**src/rtl/dsp_out_preg_if.sv**
```systemverilog
// P-side bus of the DSP slice output stage: ALU result in, registered result,
// cascade copy, carry-outs and pattern-detector flags out.
interface dsp_out_preg_if;
  logic        CEP;
  logic [47:0] ALU_OUT;
  logic [3:0]  CARRY_IN;
  logic [47:0] P;
  logic [47:0] PCOUT;
  logic [3:0]  CARRYOUT;
  logic        PATTERNDETECT;
  logic        PATTERNBDETECT;
  logic        PATTERNDETECTPAST;
  logic        PATTERNBDETECTPAST;
  logic        OVERFLOW;
  logic        UNDERFLOW;

  modport master (
    output CEP, ALU_OUT, CARRY_IN,
    input  P, PCOUT, CARRYOUT, PATTERNDETECT, PATTERNBDETECT,
           PATTERNDETECTPAST, PATTERNBDETECTPAST, OVERFLOW, UNDERFLOW
  );

  modport slave (
    input  CEP, ALU_OUT, CARRY_IN,
    output P, PCOUT, CARRYOUT, PATTERNDETECT, PATTERNBDETECT,
           PATTERNDETECTPAST, PATTERNBDETECTPAST, OVERFLOW, UNDERFLOW
  );
endinterface

```
**src/rtl/dsp_out_preg.sv**
```systemverilog
// DSP slice output stage: P register, PCOUT cascade and pattern detector.
// Define DSP_PATDET_EN to build the detector, PAST history, OVERFLOW/UNDERFLOW and auto-reset.
module dsp_out_preg #(
  parameter int unsigned PREG             = 1,
  parameter logic [47:0] PATTERN          = 48'h0,
  parameter logic [47:0] MASK             = 48'h3FFF_FFFF_FFFF,
  parameter string       AUTORESET_PATDET = "NO_RESET"
) (
  input  logic          clk,
  input  logic          RSTP,
  dsp_out_preg_if.slave bus
);

`ifdef DSP_PATDET_EN
  localparam bit PATDET_EN = 1'b1;
`else
  localparam bit PATDET_EN = 1'b0;
`endif

  typedef enum logic [1:0] {
    AR_NONE      = 2'd0,
    AR_MATCH     = 2'd1,
    AR_NOT_MATCH = 2'd2
  } ar_mode_e;

  // Unknown auto-reset strings fall back to no auto-reset.
  localparam ar_mode_e AR_MODE =
    !PATDET_EN                              ? AR_NONE :
    (AUTORESET_PATDET == "RESET_MATCH")     ? AR_MATCH :
    (AUTORESET_PATDET == "RESET_NOT_MATCH") ? AR_NOT_MATCH : AR_NONE;

  function automatic logic pat_match(input logic [47:0] d, input logic [47:0] pat);
    return &(~(d ^ pat) | MASK);
  endfunction

  logic match_s;
  logic bmatch_s;
  logic zmatch_s;
  logic zbmatch_s;

  // Detector terms for the live ALU result and for the cleared (all-zero) value.
  always_comb begin
    match_s   = PATDET_EN & pat_match(bus.ALU_OUT, PATTERN);
    bmatch_s  = PATDET_EN & pat_match(bus.ALU_OUT, ~PATTERN);
    zmatch_s  = PATDET_EN & pat_match(48'h0, PATTERN);
    zbmatch_s = PATDET_EN & pat_match(48'h0, ~PATTERN);
  end

  generate
    if (PREG == 0) begin : g_comb
      assign bus.P                  = bus.ALU_OUT;
      assign bus.PCOUT              = bus.ALU_OUT;
      assign bus.CARRYOUT           = bus.CARRY_IN;
      assign bus.PATTERNDETECT      = match_s;
      assign bus.PATTERNBDETECT     = bmatch_s;
      assign bus.PATTERNDETECTPAST  = 1'b0;
      assign bus.PATTERNBDETECTPAST = 1'b0;
      assign bus.OVERFLOW           = 1'b0;
      assign bus.UNDERFLOW          = 1'b0;
    end else begin : g_reg
      logic [47:0] p_r;
      logic [3:0]  carry_r;
      logic        pd_r;
      logic        pbd_r;
      logic        pdp_r;
      logic        pbdp_r;
      logic        ar_s;

      // Auto-reset trigger decoded from the currently visible detect state.
      always_comb begin
        ar_s = 1'b0;
        case (AR_MODE)
          AR_MATCH:     ar_s = pd_r;
          AR_NOT_MATCH: ar_s = pdp_r & ~pd_r;
          default:      ar_s = 1'b0;
        endcase
      end

      // P / CARRYOUT / detector registers; RSTP dominates auto-reset, CEP=0 freezes all.
      always_ff @(posedge clk) begin
        if (RSTP) begin
          p_r     <= 48'h0;
          carry_r <= 4'h0;
          pd_r    <= 1'b0;
          pbd_r   <= 1'b0;
          pdp_r   <= 1'b0;
          pbdp_r  <= 1'b0;
        end else if (bus.CEP) begin
          pdp_r  <= pd_r;
          pbdp_r <= pbd_r;
          if (ar_s) begin
            p_r     <= 48'h0;
            carry_r <= 4'h0;
            pd_r    <= zmatch_s;
            pbd_r   <= zbmatch_s;
          end else begin
            p_r     <= bus.ALU_OUT;
            carry_r <= bus.CARRY_IN;
            pd_r    <= match_s;
            pbd_r   <= bmatch_s;
          end
        end
      end

      assign bus.P                  = p_r;
      assign bus.PCOUT              = p_r;
      assign bus.CARRYOUT           = carry_r;
      assign bus.PATTERNDETECT      = pd_r;
      assign bus.PATTERNBDETECT     = pbd_r;
      assign bus.PATTERNDETECTPAST  = pdp_r;
      assign bus.PATTERNBDETECTPAST = pbdp_r;
      // Flags leave the pattern window in one step: overflow from match, underflow from bmatch.
      assign bus.OVERFLOW           = pdp_r & ~pd_r & ~pbd_r;
      assign bus.UNDERFLOW          = pbdp_r & ~pd_r & ~pbd_r;
    end
  endgenerate

endmodule
```
**src/flat_wrapper.sv**
```systemverilog
// flat-port wrapper written by rule: the top's interface ports become plain ports
module dsp_out_preg_flat 
#(
  parameter int unsigned PREG             = 1,
  parameter logic [47:0] PATTERN          = 48'h0,
  parameter logic [47:0] MASK             = 48'h3FFF_FFFF_FFFF,
  parameter string       AUTORESET_PATDET = "        "
)
  (clk, RSTP, bus_CEP, bus_ALU_OUT, bus_CARRY_IN, bus_P, bus_PCOUT, bus_CARRYOUT, bus_PATTERNDETECT, bus_PATTERNBDETECT, bus_PATTERNDETECTPAST, bus_PATTERNBDETECTPAST, bus_OVERFLOW, bus_UNDERFLOW);
  dsp_out_preg_if bus_i ();
  input  logic clk;
  input  logic RSTP;
  input wire logic [$bits(bus_i.CEP)-1:0] bus_CEP;
  input wire logic [$bits(bus_i.ALU_OUT)-1:0] bus_ALU_OUT;
  input wire logic [$bits(bus_i.CARRY_IN)-1:0] bus_CARRY_IN;
  output wire logic [$bits(bus_i.P)-1:0] bus_P;
  output wire logic [$bits(bus_i.PCOUT)-1:0] bus_PCOUT;
  output wire logic [$bits(bus_i.CARRYOUT)-1:0] bus_CARRYOUT;
  output wire logic [$bits(bus_i.PATTERNDETECT)-1:0] bus_PATTERNDETECT;
  output wire logic [$bits(bus_i.PATTERNBDETECT)-1:0] bus_PATTERNBDETECT;
  output wire logic [$bits(bus_i.PATTERNDETECTPAST)-1:0] bus_PATTERNDETECTPAST;
  output wire logic [$bits(bus_i.PATTERNBDETECTPAST)-1:0] bus_PATTERNBDETECTPAST;
  output wire logic [$bits(bus_i.OVERFLOW)-1:0] bus_OVERFLOW;
  output wire logic [$bits(bus_i.UNDERFLOW)-1:0] bus_UNDERFLOW;
  assign bus_i.CEP = bus_CEP;
  assign bus_i.ALU_OUT = bus_ALU_OUT;
  assign bus_i.CARRY_IN = bus_CARRY_IN;
  assign bus_P = bus_i.P;
  assign bus_PCOUT = bus_i.PCOUT;
  assign bus_CARRYOUT = bus_i.CARRYOUT;
  assign bus_PATTERNDETECT = bus_i.PATTERNDETECT;
  assign bus_PATTERNBDETECT = bus_i.PATTERNBDETECT;
  assign bus_PATTERNDETECTPAST = bus_i.PATTERNDETECTPAST;
  assign bus_PATTERNBDETECTPAST = bus_i.PATTERNBDETECTPAST;
  assign bus_OVERFLOW = bus_i.OVERFLOW;
  assign bus_UNDERFLOW = bus_i.UNDERFLOW;
  dsp_out_preg #(.PREG(PREG), .PATTERN(PATTERN), .MASK(MASK), .AUTORESET_PATDET(AUTORESET_PATDET)) u_core (.clk(clk), .RSTP(RSTP), .bus(bus_i));
endmodule
```
**config.mk**
```make
export PLATFORM = asap7
export DESIGN_NAME = dsp_out_preg_flat
export DESIGN_NICKNAME = d
export VERILOG_FILES = /design/src/rtl/dsp_out_preg_if.sv /design/src/rtl/dsp_out_preg.sv /design/src/flat_wrapper.sv
export SDC_FILE = /design/constraint.sdc
export NUM_CORES = 1
export LEC_CHECK = 0
export ABC_AREA = 0
export BUFFER_PORTS_ARGS = -buffer_cell BUFx2_ASAP7_75t_R
export CAP_MARGIN = 10
export CORE_UTILIZATION = 40
export CORNER = BC
export CTS_CLUSTER_SIZE = 10
export DETAILED_ROUTE_END_ITERATION = 6
export PLACE_DENSITY = 0.72
export SYNTH_ARGS = -nofsm -noshare
export SYNTH_HDL_FRONTEND = slang
export SYNTH_SLANG_ARGS = --single-unit
```
**constraint.sdc**
```tcl
# times in ps, capacitances in fF
create_clock -name clk -period 130 [get_ports clk]
set_input_delay 26 -clock clk [delete_from_list [all_inputs] [get_ports clk]]
set_output_delay 26 -clock clk [all_outputs]
set_load 2 [all_outputs]
```
==> results.md, run 1 <==
- Yosys top cell area share: 0.393
- Delay-heaviest family, CP: flip-flops
- WS Path Type: flip-flop to output port
- Detailed placement HPWL: 604 um
- DR DRC count: 0
- First-pass GRT wire length: 1.34 mm
- Synth Warn #: 1
- Max Transition Viols Final: 0
- GR Overflow Total: 0
- Wirelength per Cell: 1.42 um
- Peak Freq: around 7100 MHz
- Vias in the first global route: 3256
- Power density cells: 25800 mW/mm^2
- Yosys reg bits: 52
- Final ANT Viol Nets: 0
- Clk sink count: between 50 and 60
- Die H: 11.8 um
- Worst slew pin tran: 46.8 ps
- Worst setup slack after layout: -10.5 ps
- Outcome: complete, but fails checks
- Critical path capture point type: output port
- Nets: about 550
- Maximum vdd drop: 7.06 mV
- Fraction of layout cells with a size suffix above 1: 0.566
- Core ar.: 95.0 sq um
- RSZ-0062 raised after global routing: yes
- Synth Instances: 332
- Worst min path class: primary input to flip-flop
- Leak: 34.8 nW
- Num rows: 36
- Die Span X: approximately 12 um
- Num ports: ~160
- Worst slack, placed: 7.80 ps
- Vias per inst: 5.20
- Post-CTS Setup Inserts: 0
- Final Setup Violations: 100
- First drt pass iteration count: 2
- Clk root buf: BUFx2
- Cells after DPL: about 500
- Critical Path, Cell by Cell: INVx1 -> BUFx3
- Mapped Area: ~39 sq um
- Clock transition at path regs: 34 ps
- Register area share after synthesis: 0.393
- Routed WL: 804 um
- Die Area: 140 sq um
- Final core occ: 0.566
- Routability-driven placement congestion ratio: 0.537
- Wire length on M2: 270 um
- Final hold viol count: 0
- Tcrit/Tclk final: 1.08
- Netlist cell types: 10
- Pin count of the biggest net entering global routing: 26
- Setup Skew: 0 ps
- Violated checks: negative setup slack
- CTS tree: done
- Critical Path RT: 104 ps
- Max-slew headroom: 0.854
- Critical-path top delay cell: DFFHQNx1
- DRT iter0 DRCs: 18
- GR Util All Layers: 0.0731
- Largest stage delay on the critical path: between 40 and 50 ps
- Crit path DAT: 115 ps
- Starting Density: 0.406
- M3 routed WL: 357 um
- Max-Cap Viols: 0
- Period minus WS final: 141 ps
- Layout overhead on the synthesized area: 39.7%
- Yosys top cell by area: DFFHQNx1
- Finished Layout Cells: between 500 and 600
- Average size of a mapped cell: 0.116 sq um
- Setup crit start kind: flip-flop
- CP max FO: 2
- Top cells by area, synth: DFFHQNx1 39%, AOI21x1 16%, NAND2x1 12%, OR2x2 12%, BUFx2 11%
- Clock buffer depth: 2
- Buf/Inv on CP: 2
- I/O Buffers: 154
- DR WL M4: slightly above 90 um
- Diodes inserted: 0
- Via count: 2939
- Clock latency on the worst-skew pair: approximately 42 ps
- Num CTS Buffers: 5
- CTS HTree Levels: 2
-- worst register-to-register path, delay by kind of cell, from the launching register on --
family | cells | stage delay (ps)
AO/OA/AOI/OAI | 1 | 8
buffers and inverters | 1 | 14
flip-flops | 1 | 44
AND/OR/NAND/NOR | 1 | 20
-- routing by layer --
layer	part of all wire	GRT usage
M7	0	0
M6	0	0
M5	0.10	0.0434
M4	0.11	0.0427
M3	0.44	0.148
M2	0.34	0.127
-- flip-flops by register name, summed over array words and instances (netlist names) --
| name | cells |
|---|---|
| u_core.bus.P | 48 |
| u_core.bus.CARRYOUT | 4 |
-- per-stage QoR --
stage / setup TNS, ps / power (mW) / area, sq um / hold WS, ps
final: -736 / 1.39 / 53.8 / 5.38
after global routing: -1473 / 1.43 / 53.8 / 2.10
after CTS: -949 / 1.40 / 53.8 / 3.97
after detailed placement: 0 / 0.975 / 47.4 / 41.9
after global placement: 0 / 0.972 / 47.4 / 41.6
after floorplan: 0 / 0.891 / 38.8 / 28.9
-- path summary, 6_finish.rpt --
path                                  from                             to  slack, ps  depth (start not counted)
min                         bus_ALU_OUT[0]   u_core.bus.P[0]$_SDFFE_PP0P_          5                          4
max          u_core.bus.P[47]$_SDFFE_PP0P_                      bus_P[47]        -11                          2
min reg2reg   u_core.bus.P[2]$_SDFFE_PP0P_   u_core.bus.P[2]$_SDFFE_PP0P_         48                          2
max reg2reg  u_core.bus.P[47]$_SDFFE_PP0P_  u_core.bus.P[47]$_SDFFE_PP0P_         39                          3
-- kinds of logic (layout without fill, tap and decap cells) --
family,Yosys count,in the layout,share of synthesized area
flops,52,52,0.393
compound gates,52,52,0.157
other cells,1,6,0.00114
buf+inv,123,279,0.212
simple gates,104,104,0.236
-- timing repair --
item / CTS / global route
hold buffers: 55 / 0
pin swaps: 0 / 0
resized for setup: 96 / 4
hold endpoints to repair: 52 / 0
setup endpoints to repair: 100 / 100
-- area by class of cell --
class,instances,area (sq um)
Clock buffer,8,0.991
Timing Repair Buffer,219,17.9
Fill cell,521,41.2
Multi-Input combinational cell,156,15.2
Tap cell,72,2.10
Sequential cell,52,15.2
Tie cell,6,0.262
Inverter,52,2.27
-- report_power, final --
part / internal (mW) / total (mW) / switching, mW
registers: 0.635 / 0.653 / 0.0178
clock network: 0.183 / 0.375 / 0.192
logic: 0.189 / 0.361 / 0.172
-- cells in the final DEF (no fill, tap or decap) --
cell	instances
BUFx2	115
BUFx3	105
INVx1	52
NAND2x1	52
OR2x2	52
AOI21x1	52
DFFHQNx1	52
TIELOx1	6
BUFx6f	5
BUFx4f	1
BUFx24	1
-- synth_stat cells --
| master | instances |
|---|---|
| BUFx2 | 58 |
| AOI21x1 | 52 |
| DFFHQNx1 | 52 |
| INVx1 | 52 |
| NAND2x1 | 52 |
| OR2x2 | 52 |
| BUFx3 | 6 |
| BUFx6f | 6 |
| BUFx12f | 1 |
| TIELOx1 | 1 |
Note: power is estimated with default switching activity, not from simulation.
==> inputs of run 2 (changes only) <==
--- a/config.mk
+++ b/config.mk
@@ -13,6 +13,7 @@
 export CTS_CLUSTER_SIZE = 10
 export DETAILED_ROUTE_END_ITERATION = 6
 export PLACE_DENSITY = 0.72
+export SKIP_LAST_GASP = 1
 export SYNTH_ARGS = -nofsm -noshare
 export SYNTH_HDL_FRONTEND = slang
 export SYNTH_SLANG_ARGS = --single-unit
==> constraint.sdc (replaced) <==
# times in ps, capacitances in fF
create_clock -name clk -period 180 [get_ports clk]
set_input_delay 36 -clock clk [delete_from_list [all_inputs] [get_ports clk]]
set_output_delay 36 -clock clk [all_outputs]
set_load 2 [all_outputs]
==> run 2 against run 1 <==
Against the previous run:
- the flow now finishes without violations
- sequential power fell by 28%
- largest power group unchanged
- total power fell by 36%
- non-clock buffer count fell by 54
- clock power fell by 45%
- routed wire length fell by 8.0%
==> results.md, run 2 (synthesized netlist as in run 1, its figures left out) <==
- Critical path capture point type: output port
- Max Transition Viols Final: 0 (unchanged)
- Critical-path top delay cell: DFFHQNx1
- First-pass GRT wire length: 1.19 mm (-11%)
- Die Area: 140 sq um (unchanged)
- Leak: 29.3 nW (-16%)
- Clk root buf: BUFx2
- Max-Cap Viols: 0 (unchanged)
- Largest stage delay on the critical path: 45 ps (about the same)
- Clock share of power: 0.232 (-0.038)
- DR DRC count: 0 (unchanged)
- Register area: 15.2 sq um (unchanged)
- Nets: 493 (-9.9%)
- Post-CTS Hold Fix Bufs: 0 (-100%)
- M3 routed WL: 303 um (-15%)
- Buf/Inv on CP: 2 (unchanged)
- Vias in the first global route: 2870 (-12%)
- Die Span X: 11.8 um (unchanged)
- Routed WL: 740 um (-8.0%)
- Final core occ: 0.504 (-0.0622)
- WHS Endpoint: u_core.bus.P[39]$_SDFFE_PP0P_
- Fraction of layout cells with a size suffix above 1: 0.513 (-0.0534)
- Post-CTS resize count: 0 (-100%)
- DRT iter0 DRCs: 43 (+25)
- Setup TNS: 0 ps (+736 ps)
- Post-CTS Setup Inserts: 0 (unchanged)
- Starting Density: 0.406 (unchanged)
- Clock transition at path regs: 37 ps (+3 ps)
- Reg2Reg Depth: 2 (-1)
- Routability-driven placement congestion ratio: 0.539 (+0.26%)
- Maximum vdd drop: 4.96 mV (-30%)
- Setup Skew: 0 ps (unchanged)
- Power density cells: 18600 mW/mm^2 (-28%)
- Final hold viol count: 0 (unchanged)
- Critical Path, Cell by Cell: INVx1 -> BUFx2
- Max-slew headroom: 0.769 (-0.0843)
- Critical Path RT: 144 ps (+40 ps)
- RSZ-0062 raised after global routing: no
- Commonest non-fill, non-tap cell in the layout: BUFx2
- Multi-input gate area: 15.2 sq um (unchanged)
- Delay-heaviest family, CP: flip-flops
- Num ports: 161 (unchanged)
- CTS tree: done
- Vias per inst: 5.27 (+1.2%)
- Net switching power: 0.274 mW (-28%)
- Clock latency on the worst-skew pair: 43 ps (about the same)
- CP max FO: 2 (unchanged)
- Clk sink count: 52 (unchanged)
- Worst slew pin tran: 73.8 ps (+27.0 ps)
- Num CTS Buffers: 5 (unchanged)
- WS Path Type: flip-flop to output port
- Detailed placement HPWL: 601 um (-0.45%)
- Wire length on M2: 258 um (-4.4%)
- Overall Power: 0.892 mW (-36%)
- Sw frac: 0.307 (+0.0321)
- CTS HTree Levels: 2 (unchanged)
- First drt pass iteration count: 2 (unchanged)
- Peak Freq: 6600 MHz
- DR WL M4: 96 um (+5.5%)
- Num rows: 36 (unchanged)
- Via count: 2691 (-8.4%)
- Final ANT Viol Nets: 0 (unchanged)
- Final Setup Violations: 0 (-100%)
- Reg2reg end: u_core.bus.P[28]$_SDFFE_PP0P_
- Combinational cell fraction of total power: 0.240 (-0.020)
- Setup crit start kind: flip-flop
- Fill cell count: 524 (+0.58%)
- GR Util All Layers: 0.0649 (-0.00819)
- Clock buffer depth: 2 (unchanged)
- Worst hold slack: 3.04 ps (-2.33 ps)
- I/O Buffers: 154 (unchanged)
- Wirelength per Cell: 1.45 um (+1.8%)
- Core ar.: 95.0 sq um (unchanged)
- Die H: 11.8 um (unchanged)
- Tcrit/Tclk final: 0.841
- Seq pwr share: 0.529 (+0.059)
- Internal Power: 0.618 mW (-39%)
- Largest register FFs: 48 (unchanged)
- Outcome: finished, final reports clean
- Diodes inserted: 0 (unchanged)
- Period minus WS final: 151 ps
- Pin count of the biggest net entering global routing: 39 (+50%)
- Reg-to-reg slack, setup: 98 ps (+59 ps)
- RR Startpoint: u_core.bus.P[28]$_SDFFE_PP0P_
- GR Overflow Total: 0 (unchanged)
- Layout overhead on the synthesized area: 24.3%
- Worst min path class: primary input to flip-flop
- Crit path DAT: 115 ps (about the same)
- Hold Path Cell Cnt: 3 (-1)
- Hold path start: bus_ALU_OUT[39]
==> run 2: cell count changes in the layout (fill, tap and decap cells not counted), sizes merged <==
cell,change
BUF,-56
INV,+2
==> run 2: area by class of cell <==
| type | instances | share of cell area |
|---|---|---|
| clock buffer | 6 | 0.0100 |
| tap | 72 | 0.0438 |
| inverter | 52 | 0.0475 |
| tie | 6 | 0.00548 |
| sequential | 52 | 0.316 |
| timing repair buffer | 165 | 0.257 |
| multi-input combinational | 156 | 0.316 |
| clock inverter | 2 | 0.00365 |
==> run 2: worst max-delay path by stage <==
stage | start | end | cells past startpoint
floorplan | bus_CEP | u_core.bus.P[30]$_SDFFE_PP0P_ | 4
detailed placement | bus_CEP | u_core.bus.P[17]$_SDFFE_PP0P_ | 4
global route | u_core.bus.P[18]$_SDFFE_PP0P_ | bus_PCOUT[18] | 2
CTS | u_core.bus.P[44]$_SDFFE_PP0P_ | bus_P[44] | 2
finish | u_core.bus.P[28]$_SDFFE_PP0P_ | bus_PCOUT[28] | 2
global placement | bus_CEP | u_core.bus.P[17]$_SDFFE_PP0P_ | 4
==> run 2: per-layer routing <==
layer,up-vias,part of all wire,track usage
M7,-,0,0
M6,0,0,0
M5,0,0.11,0.0437
M4,90,0.13,0.0384
M3,190,0.41,0.115
M2,1282,0.35,0.128
M1,1129,-,-
==> run 2: worst register-to-register path, stage delays in order (launching register included) <==
cell      delay (ps)
DFFHQNx1          45
OR2x2             20
AOI21x1            8
==> run 2: stage by stage <==
step           setup WS [ps]  instances  area, sq um
3_5_place_dp            36.1        498         46.9
4_1_cts                 26.8        506         47.5
6_report                28.6        511         47.9
2_1_floorplan           76.2        337         38.8
5_1_grt                 21.7        511         47.9
3_3_place_gp            37.3        498         46.9
==> run 2: power by group through the flow <==
stage / clock [mW] / sequential, mW / combinational, mW
6_report: 0.206 / 0.472 / 0.214
2_1_floorplan: 0 / 0.486 / 0.158
3_3_place_gp: 0 / 0.487 / 0.212
5_1_grt: 0.225 / 0.474 / 0.225
3_5_place_dp: 0 / 0.487 / 0.214
4_1_cts: 0.213 / 0.472 / 0.214
